Note: the PDK is modified. The flow below ran on ASAP7 with modified .lib files, in which the cells' delays, pin capacitances and power were randomly rescaled. The results are therefore not those of the original ASAP7. The other PDK files (.lef, .gds, wire RC) are unchanged.

<file path="config.mk">
export PLATFORM = asap7
export DESIGN_NAME = timer_peripheral
export DESIGN_NICKNAME = d
export VERILOG_FILES = /design/src/rtl/timer_peripheral.sv
export SDC_FILE = /design/constraint.sdc
export NUM_CORES = 1
export LEC_CHECK = 0
export BC_NLDM_LIB_FILES = /design/modified/asap7sc7p5t_AO_RVT_FF_nldm_211120.lib /design/modified/asap7sc7p5t_INVBUF_RVT_FF_nldm_220122.lib /design/modified/asap7sc7p5t_OA_RVT_FF_nldm_211120.lib /design/modified/asap7sc7p5t_SIMPLE_RVT_FF_nldm_211120.lib /design/modified/asap7sc7p5t_SEQ_RVT_FF_nldm_220123.lib
export BUFFER_PORTS_ARGS = -buffer_cell BUFx2_ASAP7_75t_R
export CAP_MARGIN = 20
export CORE_ASPECT_RATIO = 2
export CORE_MARGIN = 0.75
export CORE_UTILIZATION = 50
export CORNER = BC
export CTS_CLUSTER_DIAMETER = 8
export CTS_CLUSTER_SIZE = 16
export DETAILED_ROUTE_END_ITERATION = 12
export PLACE_DENSITY = 0.79
export SYNTH_ARGS = -nofsm -noshare
export SYNTH_HDL_FRONTEND = slang
export SYNTH_SLANG_ARGS = --single-unit
</file>
<file path="constraint.sdc">
# times in ps, capacitances in fF
create_clock -name clk -period 1040 [get_ports clk]
set_clock_uncertainty 5 [all_clocks]
set_input_delay 52 -clock clk [delete_from_list [all_inputs] [get_ports clk]]
set_output_delay 52 -clock clk [all_outputs]
set_load 0.5 [all_outputs]
</file>
<file path="src/rtl/timer_peripheral.sv">
// timer_peripheral
//
// Memory-mapped 32-bit timer for a small CPU data bus.
//   0x40000000  TH    reload value loaded into TL on overflow
//   0x40000004  TL    the counter itself
//   0x40000008  TCON  [0] enable, [1] interrupt enable,
//                     [2] interrupt pending, [3] one-shot
//   0x40000014  SYSTICK read-only free-running cycle counter, only when the
//               build defines TIMER_SYSTICK_EN
//
// Ports
//   clk         system clock, all state changes on its rising edge
//   reset       synchronous active-high reset
//   MemRead     bus read strobe
//   MemWrite    bus write strobe
//   address     byte address of the access (must be word aligned to match)
//   write_data  store data
//   read_data   load data, combinational, zero unless a read hits this block
//   hit         address decodes to one of this block's registers
//   IRQ         interrupt request, interrupt enable AND pending
//
// Optional feature macro: TIMER_SYSTICK_EN

module timer_peripheral (
    input  logic        clk,
    input  logic        reset,
    input  logic        MemRead,
    input  logic        MemWrite,
    input  logic [31:0] address,
    input  logic [31:0] write_data,
    output logic [31:0] read_data,
    output logic        hit,
    output logic        IRQ
);

    localparam logic [31:0] TH_ADDR   = 32'h4000_0000;
    localparam logic [31:0] TL_ADDR   = 32'h4000_0004;
    localparam logic [31:0] TCON_ADDR = 32'h4000_0008;

    typedef enum logic {IDLE, RUN} state_t;

    state_t      state;
    logic [31:0] th;
    logic [31:0] tl;
    logic        int_enable;
    logic        pending;
    logic        one_shot;

    logic        sel_th;
    logic        sel_tl;
    logic        sel_tcon;
    logic        sel_systick;
    logic        write_th;
    logic        write_tl;
    logic        write_tcon;
    logic        overflow;
    logic [31:0] tcon_value;

    // Exact 32-bit compares also reject misaligned addresses.
    assign sel_th   = (address == TH_ADDR);
    assign sel_tl   = (address == TL_ADDR);
    assign sel_tcon = (address == TCON_ADDR);

`ifdef TIMER_SYSTICK_EN
    localparam logic [31:0] SYSTICK_ADDR = 32'h4000_0014;
    logic [31:0] systick;

    assign sel_systick = (address == SYSTICK_ADDR);

    // Free-running cycle counter; never written by the bus.
    always_ff @(posedge clk) begin
        if (reset) begin
            systick <= 32'h0;
        end else begin
            systick <= systick + 32'h1;
        end
    end
`else
    assign sel_systick = 1'b0;
`endif

    // The block is invisible to the bus while reset is held.
    assign hit = !reset && (sel_th || sel_tl || sel_tcon || sel_systick);

    assign write_th   = MemWrite && hit && sel_th;
    assign write_tl   = MemWrite && hit && sel_tl;
    assign write_tcon = MemWrite && hit && sel_tcon;

    // A TL store in the same cycle pre-empts the wrap, so no reload and no
    // interrupt come from a counter value that software is replacing.
    assign overflow = (state == RUN) && (tl == 32'hFFFF_FFFF) && !write_tl;

    assign tcon_value = {28'h0, one_shot, pending, int_enable, state == RUN};

    assign IRQ = int_enable && pending;

    always_comb begin
        read_data = 32'h0;
        if (MemRead && hit) begin
            if (sel_th) begin
                read_data = th;
            end else if (sel_tl) begin
                read_data = tl;
            end else if (sel_tcon) begin
                read_data = tcon_value;
            end
`ifdef TIMER_SYSTICK_EN
            else if (sel_systick) begin
                read_data = systick;
            end
`endif
        end
    end

    // Timer FSM and its registers. The enable bit of TCON is the state
    // itself, so IDLE/RUN and TCON[0] can never disagree.
    always_ff @(posedge clk) begin
        if (reset) begin
            state      <= IDLE;
            th         <= 32'h0;
            tl         <= 32'h0;
            int_enable <= 1'b0;
            pending    <= 1'b0;
            one_shot   <= 1'b0;
        end else begin
            if (write_th) begin
                th <= write_data;
            end

            if (write_tl) begin
                tl <= write_data;
            end else if (overflow) begin
                tl <= th;
            end else if (state == RUN) begin
                tl <= tl + 32'h1;
            end

            // A TCON store overrides the overflow side effects on enable,
            // but a pending interrupt raised in the same cycle still lands.
            if (write_tcon) begin
                state      <= write_data[0] ? RUN : IDLE;
                int_enable <= write_data[1];
                pending    <= write_data[2] || (overflow && int_enable);
                one_shot   <= write_data[3];
            end else if (overflow) begin
                if (int_enable) begin
                    pending <= 1'b1;
                end
                if (one_shot) begin
                    state <= IDLE;
                end
            end
        end
    end

endmodule
</file>
<file path="asap7_excerpts/config.mk">
# From asap7/config.mk (excerpt)
# The design's config.mk overrides what is set with ?=.
export DONT_USE_CELLS          = *x1p*_ASAP7* *xp*_ASAP7*
export DONT_USE_CELLS          += SDF* ICG*
export PLACE_DENSITY ?= 0.60
export MIN_ROUTING_LAYER       ?= M2
export MIN_CLK_ROUTING_LAYER   ?= M4
export MAX_ROUTING_LAYER       ?= M7
</file>
<file path="asap7_excerpts/tech.lef">
# From asap7/lef/asap7_tech_1x_201209.lef (excerpt)
LAYER M1
  TYPE ROUTING ;
  DIRECTION VERTICAL ;
  PITCH 0.036 ;
  WIDTH 0.018 ;
END M1
LAYER M2
  TYPE ROUTING ;
  DIRECTION HORIZONTAL ;
  WIDTH 0.018 ;
  PITCH 0.045 0.036 ;
END M2
LAYER M3
  TYPE ROUTING ;
  DIRECTION VERTICAL ;
  PITCH 0.036 ;
  WIDTH 0.018 ;
END M3
LAYER M4
  TYPE ROUTING ;
  DIRECTION HORIZONTAL ;
  PITCH 0.048 ;
  WIDTH 0.024 ;
END M4
LAYER M5
  TYPE ROUTING ;
  DIRECTION VERTICAL ;
  PITCH 0.048 ;
  WIDTH 0.024 ;
END M5
LAYER M6
  TYPE ROUTING ;
  DIRECTION HORIZONTAL ;
  PITCH 0.064 ;
  WIDTH 0.032 ;
END M6
LAYER M7
  TYPE ROUTING ;
  DIRECTION VERTICAL ;
  PITCH 0.064 ;
  WIDTH 0.032 ;
  TYPE ROUTING ;
  DIRECTION VERTICAL ;
END M7
# From asap7/lef/asap7sc7p5t_28_R_1x_220121a.lef (excerpt)
SITE asap7sc7p5t
  CLASS CORE ;
  SIZE 0.054 BY 0.270 ;
END asap7sc7p5t
</file>
<file path="asap7_excerpts/setRC.tcl">
# From asap7/setRC.tcl (excerpt)
# Resistance in kohm and capacitance in fF, per um of wire. Final timing uses extracted values instead.
set_layer_rc -layer M2 -resistance 4.62311E-02 -capacitance 1.84542E-01
set_layer_rc -layer M3 -resistance 3.63251E-02 -capacitance 1.53955E-01
set_layer_rc -layer M4 -resistance 2.03083E-02 -capacitance 1.89434E-01
set_layer_rc -layer M5 -resistance 1.93005E-02 -capacitance 1.71593E-01
set_layer_rc -layer M6 -resistance 1.18619E-02 -capacitance 1.76146E-01
set_layer_rc -layer M7 -resistance 1.25311E-02 -capacitance 1.47030E-01
set_wire_rc -signal -resistance 3.23151E-02 -capacitance 1.73323E-01
set_wire_rc -clock -resistance 5.13971E-02 -capacitance 1.44549E-01
</file>
<file path="asap7_excerpts/modified/cells.lib">
/* Modified .lib (not the original ASAP7 values) */
/* An excerpt, not the whole library; the values are the modified ones that the flow read. It holds,
   for a selection of cell families, the type with the most instances after synthesis (run 1). Some
   cells of the worst setup path after layout (run 1) are included. Delay tables are given for some
   arcs of that path, cut to the rows and columns near its slews and loads. The other tables are
   samples, cut to their first index points. Units and nominal conditions, the same in each file,
   are given once. Everything else is left out. */
/* /design/modified/asap7sc7p5t_AO_RVT_FF_nldm_211120.lib (modified) */
library (asap7sc7p5t_AO_RVT_FF_nldm_211120) {
  delay_model : table_lookup;
  capacitive_load_unit (1,ff);
  leakage_power_unit : "1pW";
  time_unit : "1ps";
  voltage_unit : "1V";
  input_threshold_pct_fall : 50;
  input_threshold_pct_rise : 50;
  nom_voltage : 0.77;
  output_threshold_pct_fall : 50;
  output_threshold_pct_rise : 50;
  slew_lower_threshold_pct_fall : 10;
  slew_lower_threshold_pct_rise : 10;
  slew_upper_threshold_pct_fall : 90;
  slew_upper_threshold_pct_rise : 90;
  lu_table_template (delay_template_7x7_x1) {
    variable_1 : input_net_transition;
    variable_2 : total_output_net_capacitance;
  }
  cell (AOI21x1_ASAP7_75t_R) {
    area : 0.11664;
    leakage_power () {
      value : 145.427;
    }
    pin (Y) {
      direction : output;
      function : "(!A1 * !B) + (!A2 * !B)";
      max_capacitance : 23.04;
      timing () {
        related_pin : "A1";
        timing_sense : negative_unate;
        timing_type : combinational;
        cell_rise (delay_template_7x7_x1) {
          index_1 ("10, 20");
          index_2 ("0.36, 0.72, 1.44");
          values ( \
            "7.46102, 8.70515, 10.8744", \
            "8.85029, 10.2828, 12.8404" \
          );
        }
      }
    }
    pin (A1) {
      direction : input;
      capacitance : 1.58693;
    }
    pin (A2) {
      direction : input;
      capacitance : 1.39491;
    }
    pin (B) {
      direction : input;
      capacitance : 1.58927;
    }
  }
}
/* /design/modified/asap7sc7p5t_INVBUF_RVT_FF_nldm_220122.lib (modified) */
library (asap7sc7p5t_INVBUF_RVT_FF_nldm_211120) {
  lu_table_template (delay_template_7x7_x1) {
    variable_1 : input_net_transition;
    variable_2 : total_output_net_capacitance;
  }
  cell (BUFx2_ASAP7_75t_R) {
    area : 0.0729;
    leakage_power () {
      value : 125.249;
    }
    pin (Y) {
      direction : output;
      function : "A";
      max_capacitance : 92.16;
      timing () {
        related_pin : "A";
        timing_sense : positive_unate;
        timing_type : combinational;
        cell_rise (delay_template_7x7_x1) {
          index_1 ("5, 10");
          index_2 ("1.44, 2.88, 5.76");
          values ( \
            "14.1163, 16.6604, 21.1716", \
            "15.8125, 18.3501, 22.8641" \
          );
        }
      }
    }
    pin (A) {
      direction : input;
      capacitance : 0.698221;
    }
  }
  cell (INVx1_ASAP7_75t_R) {
    area : 0.04374;
    leakage_power () {
      value : 39.4656;
    }
    pin (Y) {
      direction : output;
      function : "!A";
      max_capacitance : 46.08;
      timing () {
        related_pin : "A";
        timing_sense : negative_unate;
        timing_type : combinational;
        cell_rise (delay_template_7x7_x1) {
          index_1 ("5, 10, 20");
          index_2 ("0.72, 1.44");
          values ( \
            "6.43508, 8.88193", \
            "8.26634, 10.9655", \
            "10.8579, 14.4433" \
          );
        }
      }
    }
    pin (A) {
      direction : input;
      capacitance : 0.950365;
    }
  }
}
/* /design/modified/asap7sc7p5t_OA_RVT_FF_nldm_211120.lib (modified) */
library (asap7sc7p5t_OA_RVT_FF_nldm_211120) {
  lu_table_template (delay_template_7x7_x1) {
    variable_1 : input_net_transition;
    variable_2 : total_output_net_capacitance;
  }
  power_lut_template (power_template_7x7_x1) {
    variable_1 : input_transition_time;
    variable_2 : total_output_net_capacitance;
  }
  cell (OA211x2_ASAP7_75t_R) {
    area : 0.11664;
    leakage_power () {
      value : 193.371;
    }
    pin (Y) {
      direction : output;
      function : "(A1 * B * C) + (A2 * B * C)";
      max_capacitance : 92.16;
      timing () {
        related_pin : "A1";
        timing_sense : positive_unate;
        timing_type : combinational;
        cell_rise (delay_template_7x7_x1) {
          index_1 ("5, 10");
          index_2 ("1.44, 2.88, 5.76");
          values ( \
            "16.6487, 19.1294, 23.2265", \
            "17.8697, 20.268, 24.3849" \
          );
        }
      }
      internal_power () {
        related_pin : "C";
        when : "(!A1 * A2 * B)";
        rise_power (power_template_7x7_x1) {
          index_1 ("5, 10");
          index_2 ("1.44, 2.88, 5.76");
          values ( \
            "0.203172, 0.208483, 0.216658", \
            "0.201288, 0.206419, 0.214665" \
          );
        }
      }
    }
    pin (A1) {
      direction : input;
      capacitance : 0.719751;
    }
    pin (A2) {
      direction : input;
      capacitance : 0.758657;
    }
    pin (B) {
      direction : input;
      capacitance : 0.581233;
    }
    pin (C) {
      direction : input;
      capacitance : 0.594857;
    }
  }
}
/* /design/modified/asap7sc7p5t_SIMPLE_RVT_FF_nldm_211120.lib (modified) */
library (asap7sc7p5t_SIMPLE_RVT_FF_nldm_250407) {
  lu_table_template (delay_template_7x7) {
    variable_1 : input_net_transition;
    variable_2 : total_output_net_capacitance;
  }
  power_lut_template (power_template_7x7) {
    variable_1 : input_transition_time;
    variable_2 : total_output_net_capacitance;
  }
  cell (AND2x2_ASAP7_75t_R) {
    area : 0.08748;
    cell_leakage_power : 112.409;
    leakage_power () {
      value : 112.409;
    }
    pin (Y) {
      direction : output;
      function : "(A * B)";
      max_capacitance : 92.16;
      timing () {
        related_pin : "A";
        timing_sense : positive_unate;
        timing_type : combinational;
        cell_rise (delay_template_7x7) {
          index_1 ("5, 10");
          index_2 ("1.44, 2.88");
          values ( \
            "13.0472, 15.2813", \
            "13.9181, 16.15" \
          );
        }
      }
    }
    pin (A) {
      direction : input;
      capacitance : 0.656011;
    }
    pin (B) {
      direction : input;
      capacitance : 0.669333;
    }
  }
  cell (NAND2x1_ASAP7_75t_R) {
    area : 0.08748;
    cell_leakage_power : 159.19;
    leakage_power () {
      value : 159.19;
    }
    pin (Y) {
      direction : output;
      function : "(!A) + (!B)";
      max_capacitance : 46.08;
      timing () {
        related_pin : "A";
        timing_sense : negative_unate;
        timing_type : combinational;
        cell_rise (delay_template_7x7) {
          index_1 ("5, 10, 20");
          index_2 ("0.72, 1.44, 2.88");
          values ( \
            "12.4079, 15.6115, 21.8389", \
            "15.0304, 18.2531, 24.5229", \
            "19.6709, 23.5054, 30.0224" \
          );
        }
      }
      internal_power () {
        related_pin : "B";
        rise_power (power_template_7x7) {
          index_1 ("5, 10, 20");
          index_2 ("0.72, 1.44");
          values ( \
            "0.178704, 0.195382", \
            "0.162989, 0.177458", \
            "0.157433, 0.166089" \
          );
        }
      }
    }
    pin (A) {
      direction : input;
      capacitance : 1.43504;
    }
    pin (B) {
      direction : input;
      capacitance : 1.43713;
    }
  }
  cell (NOR2x1_ASAP7_75t_R) {
    area : 0.08748;
    cell_leakage_power : 93.122;
    leakage_power () {
      value : 93.122;
    }
    pin (Y) {
      direction : output;
      function : "(!A * !B)";
      max_capacitance : 46.08;
      timing () {
        related_pin : "A";
        timing_sense : negative_unate;
        timing_type : combinational;
        cell_rise (delay_template_7x7) {
          index_1 ("5, 10");
          index_2 ("0.72, 1.44");
          values ( \
            "8.10003, 10.3552", \
            "9.55497, 11.8821" \
          );
        }
      }
    }
    pin (A) {
      direction : input;
      capacitance : 1.11123;
    }
    pin (B) {
      direction : input;
      capacitance : 1.12627;
    }
  }
  cell (OR2x2_ASAP7_75t_R) {
    area : 0.08748;
    pin (Y) {
      direction : output;
      function : "(A) + (B)";
      max_capacitance : 92.16;
      timing () {
        related_pin : "B";
        timing_sense : positive_unate;
        timing_type : combinational;
        cell_fall (delay_template_7x7) {
          index_1 ("80, 160");
          index_2 ("5.76, 11.52");
          values ( \
            "49.1007, 58.477", \
            "60.9156, 70.4646" \
          );
        }
      }
    }
    pin (A) {
      direction : input;
      capacitance : 0.72339;
    }
    pin (B) {
      direction : input;
      capacitance : 0.720773;
    }
  }
  cell (OR3x1_ASAP7_75t_R) {
    area : 0.08748;
    cell_leakage_power : 168.912;
    leakage_power () {
      value : 168.912;
    }
    pin (Y) {
      direction : output;
      function : "(A) + (B) + (C)";
      max_capacitance : 46.08;
      timing () {
        related_pin : "B";
        timing_sense : positive_unate;
        timing_type : combinational;
        cell_fall (delay_template_7x7) {
          index_1 ("20, 40, 80");
          index_2 ("1.44, 2.88");
          values ( \
            "31.7887, 37.2017", \
            "36.3567, 41.947", \
            "43.4543, 49.1636" \
          );
        }
      }
    }
    pin (A) {
      direction : input;
      capacitance : 0.823656;
    }
    pin (B) {
      direction : input;
      capacitance : 0.772616;
    }
    pin (C) {
      direction : input;
      capacitance : 0.814298;
    }
  }
  cell (OR3x2_ASAP7_75t_R) {
    area : 0.10206;
    pin (Y) {
      direction : output;
      function : "(A) + (B) + (C)";
      max_capacitance : 92.16;
      timing () {
        related_pin : "B";
        timing_sense : positive_unate;
        timing_type : combinational;
        cell_fall (delay_template_7x7) {
          index_1 ("20, 40, 80, 160");
          index_2 ("2.88, 5.76, 11.52");
          values ( \
            "38.2551, 44.2552, 54.3287", \
            "43.6192, 49.6904, 59.7888", \
            "51.9763, 58.2253, 68.5753", \
            "65.2087, 71.7459, 82.2832" \
          );
        }
      }
    }
    pin (A) {
      direction : input;
      capacitance : 0.824759;
    }
    pin (B) {
      direction : input;
      capacitance : 0.772549;
    }
    pin (C) {
      direction : input;
      capacitance : 0.810694;
    }
  }
  cell (OR4x2_ASAP7_75t_R) {
    area : 0.11664;
    pin (Y) {
      direction : output;
      function : "(A) + (B) + (C) + (D)";
      max_capacitance : 92.16;
      timing () {
        related_pin : "B";
        timing_sense : positive_unate;
        timing_type : combinational;
        cell_fall (delay_template_7x7) {
          index_1 ("20, 40");
          index_2 ("23.04, 46.08");
          values ( \
            "82.3951, 117.296", \
            "88.074, 122.986" \
          );
        }
      }
    }
    pin (A) {
      direction : input;
      capacitance : 0.827761;
    }
    pin (B) {
      direction : input;
      capacitance : 0.773602;
    }
    pin (C) {
      direction : input;
      capacitance : 0.770721;
    }
    pin (D) {
      direction : input;
      capacitance : 0.793441;
    }
  }
  cell (OR5x2_ASAP7_75t_R) {
    area : 0.13122;
    pin (Y) {
      direction : output;
      function : "(A) + (B) + (C) + (D) + (E)";
      max_capacitance : 92.16;
      timing () {
        related_pin : "A";
        timing_sense : positive_unate;
        timing_type : combinational;
        cell_fall (delay_template_7x7) {
          index_1 ("20, 40, 80, 160");
          index_2 ("5.76, 11.52");
          values ( \
            "57.0423, 68.7749", \
            "63.8844, 75.6403", \
            "75.4651, 87.405", \
            "92.758, 104.61" \
          );
        }
      }
    }
    pin (A) {
      direction : input;
      capacitance : 0.714751;
    }
    pin (B) {
      direction : input;
      capacitance : 0.658404;
    }
    pin (C) {
      direction : input;
      capacitance : 0.655898;
    }
    pin (D) {
      direction : input;
      capacitance : 0.655742;
    }
    pin (E) {
      direction : input;
      capacitance : 0.708628;
    }
  }
  cell (XNOR2x2_ASAP7_75t_R) {
    area : 0.16038;
    cell_leakage_power : 259.333;
    leakage_power () {
      value : 259.333;
    }
    pin (Y) {
      direction : output;
      function : "(A * B) + (!A * !B)";
      max_capacitance : 92.16;
      timing () {
        related_pin : "A";
        timing_sense : non_unate;
        timing_type : combinational;
        cell_rise (delay_template_7x7) {
          index_1 ("5, 10, 20");
          index_2 ("1.44, 2.88, 5.76");
          values ( \
            "22.1868, 24.6129, 28.9686", \
            "23.423, 25.8549, 30.2063", \
            "25.5868, 28.0156, 32.3782" \
          );
        }
      }
    }
    pin (A) {
      direction : input;
      capacitance : 1.37444;
    }
    pin (B) {
      direction : input;
      capacitance : 1.28821;
    }
  }
}
/* /design/modified/asap7sc7p5t_SEQ_RVT_FF_nldm_220123.lib (modified) */
library (asap7sc7p5t_SEQ_RVT_FF_nldm_220123) {
  lu_table_template (delay_template_7x7) {
    variable_1 : input_net_transition;
    variable_2 : total_output_net_capacitance;
  }
  power_lut_template (passive_power_template_7x1) {
    variable_1 : input_transition_time;
  }
  cell (DFFHQNx1_ASAP7_75t_R) {
    area : 0.2916;
    leakage_power () {
      value : 346.605;
    }
    pin (QN) {
      direction : output;
      function : "IQN";
      max_capacitance : 46.08;
      timing () {
        related_pin : "CLK";
        timing_sense : non_unate;
        timing_type : rising_edge;
        cell_fall (delay_template_7x7) {
          index_1 ("10, 20, 40");
          index_2 ("5.76, 11.52");
          values ( \
            "65.462, 84.0633", \
            "68.8802, 87.5196", \
            "73.819, 92.4453" \
          );
        }
      }
    }
    pin (CLK) {
      direction : input;
      capacitance : 0.53245;
      internal_power () {
        when : "(!D * !QN)";
        fall_power (passive_power_template_7x1) {
          index_1 ("5, 10, 20");
          values ( \
            "0.540154, 0.535794, 0.531913" \
          );
        }
      }
    }
    pin (D) {
      direction : input;
      capacitance : 0.633777;
    }
    ff (IQN,IQNN) {
      clocked_on : "CLK";
      next_state : "!D";
    }
  }
}
</file>
(results with the modified .lib)
---- The excerpt's cells in the synthesized netlist (run 1) ----
instances and area
  library cell                   number  total area (µm²)
  DFFHQNx1                       68      19.829
  NAND2x1                        54      4.724
  BUFx2                          45      3.280
  OR3x1                          42      3.674
  OA211x2                        40      4.666
  AND2x2                         36      3.149
  AOI21x1                        28      3.266
  INVx1                          28      1.225
  OR2x2                          16      1.400
  XNOR2x2                        12      1.925
  NOR2x1                         9       0.787
  OR3x2                          2       0.204
  OR5x2                          1       0.131
  OR4x2                          1       0.117
  types not in the excerpt (17)  167     19.202
  all cells                      549     67.578

---- Worst setup path after layout (run 1), arc by arc ----
Loads are pin plus wire capacitance. Wire resistance can move a delay away from a plain table lookup.
start of the path
  kind .................................... reg-to-reg
  launch clock arrival .................... 53.1 ps
arc by arc
  library cell  timing arc  edge in and out  wire delay to the input (ps)  input slew (ps)  load capacitance (fF)  cell delay (ps)
  DFFHQNx1      CLK to QN   rise to fall     0.0                           17.8             9.32                   78.7
  OR5x2         A to Y      fall to fall     2.0                           73.7             7.30                   76.1
  OR3x2         B to Y      fall to fall     1.6                           40.8             4.98                   47.9
  OR3x2         B to Y      fall to fall     0.7                           26.3             8.02                   49.1
  OR4x2         B to Y      fall to fall     2.0                           37.5             27.54                  86.5
  OR2x2         B to Y      fall to fall     13.2                          114.8            7.88                   57.3
  OR3x1         B to Y      fall to fall     0.8                           35.3             1.67                   36.1
  AOI21x1       A1 to Y     fall to rise     0.1                           19.2             0.90                   10.8
at the end point
  arrival ................................. 516.2 ps
  data required time ...................... 1073.0 ps
  path slack .............................. 556.8 ps

(results with the modified .lib)
==> metrics.md, run 1 <==
| Metric | Value |
|---|---|
| R2R Setup Slk | `557 ps` |
| Core ar. | `133 sq um` |
| Area share of the largest cell type after synthesis | `29.3%` |
| Final instance area | `76.4 sq um` |
| Distinct cells, synth | `31` |
| H-tree levels | `3` |
| Power density over the cells | `1920 nW/um^2` |
| CTS tree | `built` |
| GR Overflow Total | `0` |
| Crit path depth | `7` |
| CP Launch Type | `register` |
| Peak Freq | `2.07 GHz` |
| Clk Latency, worst-skew pair | `54 ps` |
| Required time of the critical path | `1073 ps` |
| Reg2Reg Depth | `7` |
| CP Cell Sequence | `OR5x2 -> OR3x2 -> OR3x2 -> OR4x2 -> OR2x2 -> OR3x1 -> AOI21x1` |
| Placer Congestion | `0.562` |
| Worst-path fanout max | `25` |
| Final #Nets | `681` |
| CTS Sinks | `68` |
| Main synth FF type | `DFFHQNx1` |
| First-pass GRT wire length | `2580 um` |
| Min-Delay Path Class | `input port to register` |
| R2r startpoint | `tl[0]$_SDFFE_PP0P_` |
| Clk root buf | `BUFx4` |
| 1st-iter DRT viols | `119` |
| Post-CTS sizing | `0` |
| Dpl hpwl | `1160 um` |
| Mean Syn Cell Area | `0.123 sq um` |
| Async SR Flop Fraction | `0%` |
| Slew HR | `24.2%` |
| Total GRT Usage | `11.4%` |
| Top cells by count, synth | `DFFHQNx1 (68), NAND2x1 (54), BUFx2 (45), OR3x1 (42), OA211x2 (40)` |
| Yosys reg bits | `68` |
| Crit share post-route | `46.5%` |
| Hold Vio Cnt, Final | `0` |
| Post-Syn Area | `67.6 sq um` |
| Post-Syn Instances | `549` |
| Max-Cap Viols | `0` |
| Die area | `174 sq um` |
| Number of CTS-inserted buffers | `9` |
| Worst setup EP type | `register` |
| Final Slew Violations | `0` |
| TritonRoute pass-1 iters | `6` |
| Hold path start | `write_data[8]` |
| Most common cell in the synthesized netlist | `DFFHQNx1` |
| CP delay by family, top | `simple AND/OR/NAND/NOR gates` |
| Io pins | `102` |
| Setup Buffers After CTS | `0` |
| Slowest-stage cell, CP | `OR4x2` |
| WHS Path Cells | `2` |
| Max Root-Sink Buffers | `2` |
| Area growth syn-to-layout | `13.1%` |
| Yosys top cell by area | `DFFHQNx1` |
| Synth area leaders | `DFFHQNx1 (29%), OAI22x1 (7.1%), NAND2x1 (7.0%), OA211x2 (6.9%), OR3x1 (5.4%)` |
| Setup tns final | `0 ps` |
| Share of cells above drive strength 1 | `40.5%` |
| DRC | `0` |
| CP most frequent cell | `OR3x2` |
| Placed insts | `722` |
| # diodes | `0` |
| Overall power | `0.000147 W` |
| Status | `complete, no violations` |
| Worst slew pin tran | `243 ps` |
| Hold-fix buffers at CTS | `0` |
| Chip width | `9.72 um` |
| Antenna-violating nets left | `0` |
| Leakage | `88.1 nW` |
| Vias in the first global route | `5394` |
| Kind of critical path | `register to register` |
| Worst ir drop on vdd | `717 uV` |
| Critical path arrival | `516 ps` |
| Non-filler cells, final | `737` |
| Routed vias/inst | `7.50` |
| Post-synth net total | `617` |
| Routed wire per std cell | `2.23 um` |
| Yosys Warn Count | `1` |
| Vias | `5529` |
| CP bufs+invs | `0` |
| Sequential element share of the synthesized area | `29.3%` |
| Area after DPL | `74.8 sq um` |
| Num rows | `60` |
| Die height | `17.9 um` |
| Largest net degree at the start of global routing | `40` |
| Tmin final | `483 ps` |
| Initial Utilization | `50.8%` |
| CTS clk-pin slew, worst paths | `19 ps` |
| Detailed Route WL | `1640 um` |
| Setup violators final | `0` |
| Largest stage delay, worst path | `87 ps` |
| IO Port Bufs | `101` |
| Origin of the worst setup path | `tl[0]$_SDFFE_PP0P_` |
| RSZ-0062 raised after global routing | `no` |
-- report_power, final --
| group | internal (W) | switching, W | total (W) |
|---|---|---|---|
| Clock | 0.0000256 | 0.0000367 | 0.0000623 |
| Sequential | 0.0000725 | 0.0000000000000322 | 0.0000725 |
| Combinational | 0.00000421 | 0.00000774 | 0.0000120 |
-- area by class of cell --
cell class	instances	area, sq um
Multi-Input combinational cell	400	42.5
Sequential cell	68	19.8
Clock buffer	15	1.57
Inverter	29	1.28
Timing Repair Buffer	105	7.71
Fill cell	755	56.6
Tap cell	120	3.50
-- logic make-up after synthesis --
family	synth area share, %
buf+inv	7.79
compound gates	31.8
xor+xnor	3.09
flops	29.3
simple gates	27.9
-- placed cells by master (no fill, tap or decap), types with 24 or more instances in the layout --
| cell | count |
|---|---|
| BUFx2 | 104 |
| NAND2x1 | 54 |
| OAI22x1 | 33 |
| OA211x2 | 40 |
| OR4x1 | 24 |
| OR3x1 | 41 |
| INVx1 | 28 |
| DFFHQNx1 | 68 |
| AOI21x1 | 28 |
| AND2x2 | 36 |
-- sequential cells by signal, summed over array words and instances (netlist names) --
register / flops
int_enable: 1
one_shot: 1
pending: 1
state: 1
th: 32
tl: 32
-- path summary, 6_finish.rpt --
check                          to
max          pending$_SDFFE_PP0P_
min            th[8]$_SDFFE_PP0P_
max reg2reg  pending$_SDFFE_PP0P_
min reg2reg   tl[23]$_SDFFE_PP0P_
-- per-stage QoR --
step / setup WS (ps) / util [%] / hold WS [ps]
2_1_floorplan: 650 / - / 51.2
3_3_place_gp: 561 / 56.3 / 59.3
3_5_place_dp: 555 / 56.3 / 60.1
4_1_cts: 569 / 57.5 / 7.05
5_1_grt: 559 / 57.5 / 5.83
6_report: 557 / 57.5 / 7.97
-- routing by layer --
| metal | track usage [%] | wire length [um] |
|---|---|---|
| M7 | 0 | 0 |
| M6 | 0 | 0 |
| M5 | 4.01 | 69 |
| M4 | 2.47 | 120 |
| M3 | 27.1 | 929 |
| M2 | 21.0 | 522 |
Power figures use the tool's default switching activity.
==> run 2, diff against run 1 <==
clock period = 490 ps   (was 1040 ps; I/O delays follow)
(results with the modified .lib)
==> metrics.md, run 2 (synthesized netlist as in run 1, its figures left out) <==
| Metric | Value |
|---|---|
| Worst hold slack | `2.55 ps` |
| Worst setup EP type | `register` |
| Hold Vio Cnt, Final | `0` |
| H-tree levels | `3` |
| Crit share post-route | `88.8%` |
| Most common cell after layout, fill and taps aside | `BUFx2` |
| Die area | `174 sq um` |
| Switch Pwr | `0.0000981 W` |
| Worst slew pin tran | `213 ps` |
| 1st-iter DRT viols | `121` |
| Gate power share | `11.0%` |
| Max Root-Sink Buffers | `2` |
| Number of CTS-inserted buffers | `9` |
| Slew HR | `33.6%` |
| Setup violators final | `0` |
| Clk Latency, worst-skew pair | `54 ps` |
| Die height | `17.9 um` |
| Routed vias/inst | `7.26` |
| CTS clk-pin slew, worst paths | `19 ps` |
| Worst-path fanout max | `14` |
| Num rows | `60` |
| Int Pwr | `0.000224 W` |
| First-pass GRT wire length | `2660 um` |
| IO Port Bufs | `101` |
| Status | `complete, no violations` |
| Chip width | `9.72 um` |
| Area growth syn-to-layout | `21.5%` |
| RSZ-0062 raised after global routing | `no` |
| Detailed Route WL | `1680 um` |
| Largest regs | `th: 32 flops, tl: 32 flops` |
| Reg power frac | `47.8%` |
| Vias in the first global route | `5629` |
| Io pins | `102` |
| GR Overflow Total | `0` |
| Worst ir drop on vdd | `1440 uV` |
| Setup tns final | `0 ps` |
| Vias | `5897` |
| Switching Share | `30.5%` |
| Clk pwr share | `41.3%` |
| Non-filler cells, final | `812` |
| Most frequent cells in the layout | `BUFx2 (169), DFFHQNx1 (68), NAND2x1 (54)` |
| WHS Path Cells | `4` |
| Placer Congestion | `0.565` |
| # diodes | `0` |
| Critical path arrival | `468 ps` |
| Required time of the critical path | `523 ps` |
| Leakage | `94.6 nW` |
| Clk root buf | `BUFx4` |
| Final Slew Violations | `0` |
| CTS Sinks | `68` |
| Largest net degree at the start of global routing | `39` |
| Antenna-violating nets left | `0` |
| Total GRT Usage | `11.7%` |
| Final #Nets | `755` |
| Power density over the cells | `3920 nW/um^2` |
| Tmin final | `435 ps` |
| Routed wire per std cell | `2.07 um` |
| Post-CTS sizing | `0` |
| Initial Utilization | `50.8%` |
| Kind of critical path | `register to register` |
| DRC | `0` |
| Share of cells above drive strength 1 | `47.0%` |
| TritonRoute pass-1 iters | `4` |
| CTS tree | `built` |
| Peak Freq | `2.30 GHz` |
| Dpl hpwl | `1220 um` |
| Reg2Reg Depth | `8` |
| Core ar. | `133 sq um` |
| Placed insts | `732` |
| Max-Cap Viols | `0` |
| CP Launch Type | `register` |
| Min-Delay Path Class | `input port to register` |
run 2: cell types whose count changed in the layout (fill, tap and decap cells not counted):
cell / change
INVx2: +1
BUFx6f: -1
BUFx8: +2
BUFx2: +65
BUFx3: +8
run 2: worst max-delay path, cell delays in order, from the launching register on:
cell      delay, ps
DFFHQNx1         68
OR5x2            70
OR3x2            46
OR3x2            48
OR4x2            71
BUFx3            36
OR3x1            31
AO221x1          27
AOI21x1          10
run 2: final timing paths:
check / startpoint / end / slack, ps
max: tl[2]$_SDFFE_PP0P_ / tl[15]$_SDFFE_PP0P_ / 55
min: write_data[3] / tl[3]$_SDFFE_PP0P_ / 3
max reg2reg: tl[2]$_SDFFE_PP0P_ / tl[15]$_SDFFE_PP0P_ / 55
min reg2reg: th[11]$_SDFFE_PP0P_ / tl[11]$_SDFFE_PP0P_ / 63
run 2: through the flow:
step	area [sq um]	power (W)	util, %	setup slack [ps]
2_1_floorplan	67.6	0.000171	-	99.7
3_3_place_gp	75.8	0.000185	57.0	69.3
3_5_place_dp	75.8	0.000186	57.0	65.6
4_1_cts	82.1	0.000322	61.8	58.8
5_1_grt	82.1	0.000330	61.8	48.4
6_report	82.1	0.000322	61.8	54.8
run 2: metal layers:
layer / global-route usage, % / wire length, um / vias up
M1: - / - / 2267
M2: 22.6 / 537 / 3144
M3: 27.8 / 950 / 417
M4: 2.26 / 142 / 69
M5: 2.92 / 50 / 0
M6: 0 / 0 / 0
M7: 0 / 0 / -
run 2: repair_timing:
| item | CTS | global route |
|---|---|---|
| hold buffers | 64 | 0 |
| hold endpoints to repair | 68 | 0 |
| setup buffers | 0 | 0 |
run 2: power groups by stage:
stage               Sequential (W)  Combinational [W]  Clock, W
floorplan                 0.000160          0.0000107         0
global placement          0.000160          0.0000253         0
detailed placement        0.000160          0.0000256         0
CTS                       0.000154          0.0000351  0.000133
global route              0.000154          0.0000369  0.000139
finish                    0.000154          0.0000353  0.000133
run 2: cell type report:
class                           count  area, sq um
Multi-Input combinational cell    400         42.5
Clock buffer                       15         1.56
Fill cell                         757         50.9
Tap cell                          120         3.50
Timing Repair Buffer              179         13.4
Inverter                           29         1.28
Sequential cell                    68         19.8
Clock inverter                      1       0.0583
==> run 3, diff against run 2 <==
GPL_TIMING_DRIVEN = 0   (was not set)
(results with the modified .lib)
==> metrics.md, run 3 (synthesized netlist as in run 1, its figures left out) <==
| Metric | Value |
|---|---|
| Final instance area | `84.6 sq um` |
| DRC | `0` |
| Area after DPL | `78.3 sq um` |
| Antenna-violating nets left | `0` |
| TritonRoute pass-1 iters | `4` |
| Worst slew pin tran | `173 ps` |
| Largest regs | `th: 32 flops, tl: 32 flops` |
| Routed wl M3 | `1090 um` |
| Power density over the cells | `3920 nW/um^2` |
| IO Port Bufs | `99` |
| Num rows | `60` |
| Leakage | `98.6 nW` |
| Clk pwr share | `42.6%` |
| Die area | `174 sq um` |
| Int Pwr | `0.000223 W` |
| Reg power frac | `46.4%` |
| Min-Delay Path Class | `input port to register` |
| Number of CTS-inserted buffers | `9` |
| Tmin final | `422 ps` |
| Largest stage delay, worst path | `72 ps` |
| Initial Utilization | `50.8%` |
| Peak Freq | `2.37 GHz` |
| RSZ-0062 raised after global routing | `no` |
| Hold Vio Cnt, Final | `0` |
| Required time of the critical path | `523 ps` |
| Top Metal Used | `M5` |
| Setup violators final | `0` |
| Largest net degree at the start of global routing | `13` |
| CTS Sinks | `68` |
| CTS clk-pin slew, worst paths | `24 ps` |
| H-tree levels | `3` |
| Vias | `6265` |
| Max Root-Sink Buffers | `2` |
| Final Slew Violations | `0` |
| Switch Pwr | `0.000109 W` |
| Most common cell after layout, fill and taps aside | `BUFx2` |
| Slew HR | `46.0%` |
| Io pins | `102` |
| Worst setup EP type | `register` |
| Critical path arrival | `455 ps` |
| Core ar. | `133 sq um` |
| Detailed Route WL | `1880 um` |
| Clk Latency, worst-skew pair | `56 ps` |
| # diodes | `0` |
| Placer Congestion | `0.577` |
| Kind of critical path | `register to register` |
| Crit share post-route | `86.2%` |
| Switching Share | `32.8%` |
| WL M2 | `571 um` |
| Area growth syn-to-layout | `25.2%` |
| Vias in the first global route | `6041` |
| CP bufs+invs | `1` |
| Fillers | `769` |
| CP most frequent cell | `OR3x2` |
| Chip width | `9.72 um` |
| First-pass GRT wire length | `2920 um` |
| Status | `complete, no violations` |
| Dpl hpwl | `1390 um` |
| Routed wire per std cell | `2.22 um` |
| Routed vias/inst | `7.39` |
| Max-Cap Viols | `0` |
| CP delay by family, top | `simple AND/OR/NAND/NOR gates` |
| Slowest-stage cell, CP | `OR5x2` |
| Gate power share | `11.0%` |
| Most frequent cells in the layout | `BUFx2 (208), DFFHQNx1 (68), NAND2x1 (54)` |
| Setup tns final | `0 ps` |
| Final #Nets | `791` |
| Clk root buf | `BUFx4` |
| GR Overflow Total | `0` |
| Share of cells above drive strength 1 | `49.3%` |
| Total GRT Usage | `13.2%` |
| CP Cell Sequence | `OR5x2 -> OR3x2 -> OR3x2 -> OR4x2 -> BUFx6f -> OR3x1 -> AO221x1 -> AOI21x1` |
| 1st-iter DRT viols | `82` |
| CP Launch Type | `register` |
| Die height | `17.9 um` |
| Worst-path fanout max | `10` |
| Routed wl M4 | `165 um` |
| CTS tree | `built` |
| Worst ir drop on vdd | `1450 uV` |
[run 3: changes by cell type in the layout (fill, tap and decap cells not counted)]
cell,previous run,this run
BUFx2,169,208
BUFx3,12,5
BUFx4f,0,1
BUFx6f,2,3
BUFx8,2,1
INVx2,2,3
INVx3,0,1
INVx4,0,1
OR3x1,41,42
OR3x2,3,2
OR5x1,4,5
OR5x2,2,1
[run 3: final timing paths]
path / endpoint / slack (ps) / startpoint / depth (start not counted)
max: tl[9]$_SDFFE_PP0P_ / 68 / tl[2]$_SDFFE_PP0P_ / 8
min: tl[15]$_SDFFE_PP0P_ / 0.7 / write_data[15] / 4
max reg2reg: tl[9]$_SDFFE_PP0P_ / 68 / tl[2]$_SDFFE_PP0P_ / 8
min reg2reg: pending$_SDFFE_PP0P_ / 62 / pending$_SDFFE_PP0P_ / 2
[run 3: area by class of cell]
cell class / count / area (sq um) / area share, %
clock inverter: 4 / 0.277 / 0.327
sequential: 68 / 19.8 / 23.4
buffer: 52 / 3.98 / 4.70
inverter: 29 / 1.28 / 1.52
timing repair buffer: 163 / 11.9 / 14.0
tap: 120 / 3.50 / 4.14
multi-input combinational: 400 / 42.5 / 50.2
clock buffer: 12 / 1.39 / 1.64
[run 3: layer usage]
metal  vias to the layer above  GRT usage [%]
M7                           -              0
M6                           0              0
M5                           0           3.37
M4                          89           2.24
M3                         459           33.1
M2                        3378           23.8
M1                        2339              -
[run 3: worst min-delay path: cells and delay by family]
family / cells / cell delay, ps
simple gates: 1 / 17
compound gates: 1 / 9
buf+inv: 2 / 27
[run 3: power by group through the flow]
stage               Combinational, W  Clock (W)  Sequential (W)
floorplan                  0.0000107          0        0.000160
global placement           0.0000265          0        0.000160
detailed placement         0.0000268          0        0.000160
CTS                        0.0000363   0.000141        0.000154
global route               0.0000380   0.000147        0.000154
finish                     0.0000366   0.000141        0.000154
[run 3: repair_timing]
item                      in CTS  in global routing
setup buffers                  0                  0
hold buffers                  64                  0
hold endpoints to repair      68                  0
gates resized for setup        0                  0
[run 3: metrics by stage]
step,power [W],setup slack [ps],utilization (%),hold slack [ps],std cells
finish,0.000331,67.9,63.6,0.712,848
floorplan,0.000171,99.7,-,23.7,549
detailed placement,0.000187,73.7,58.9,39.4,768
CTS,0.000331,75.2,63.6,0.858,848
global route,0.000338,65.6,63.6,0.878,848
global placement,0.000186,74.9,58.9,38.8,768
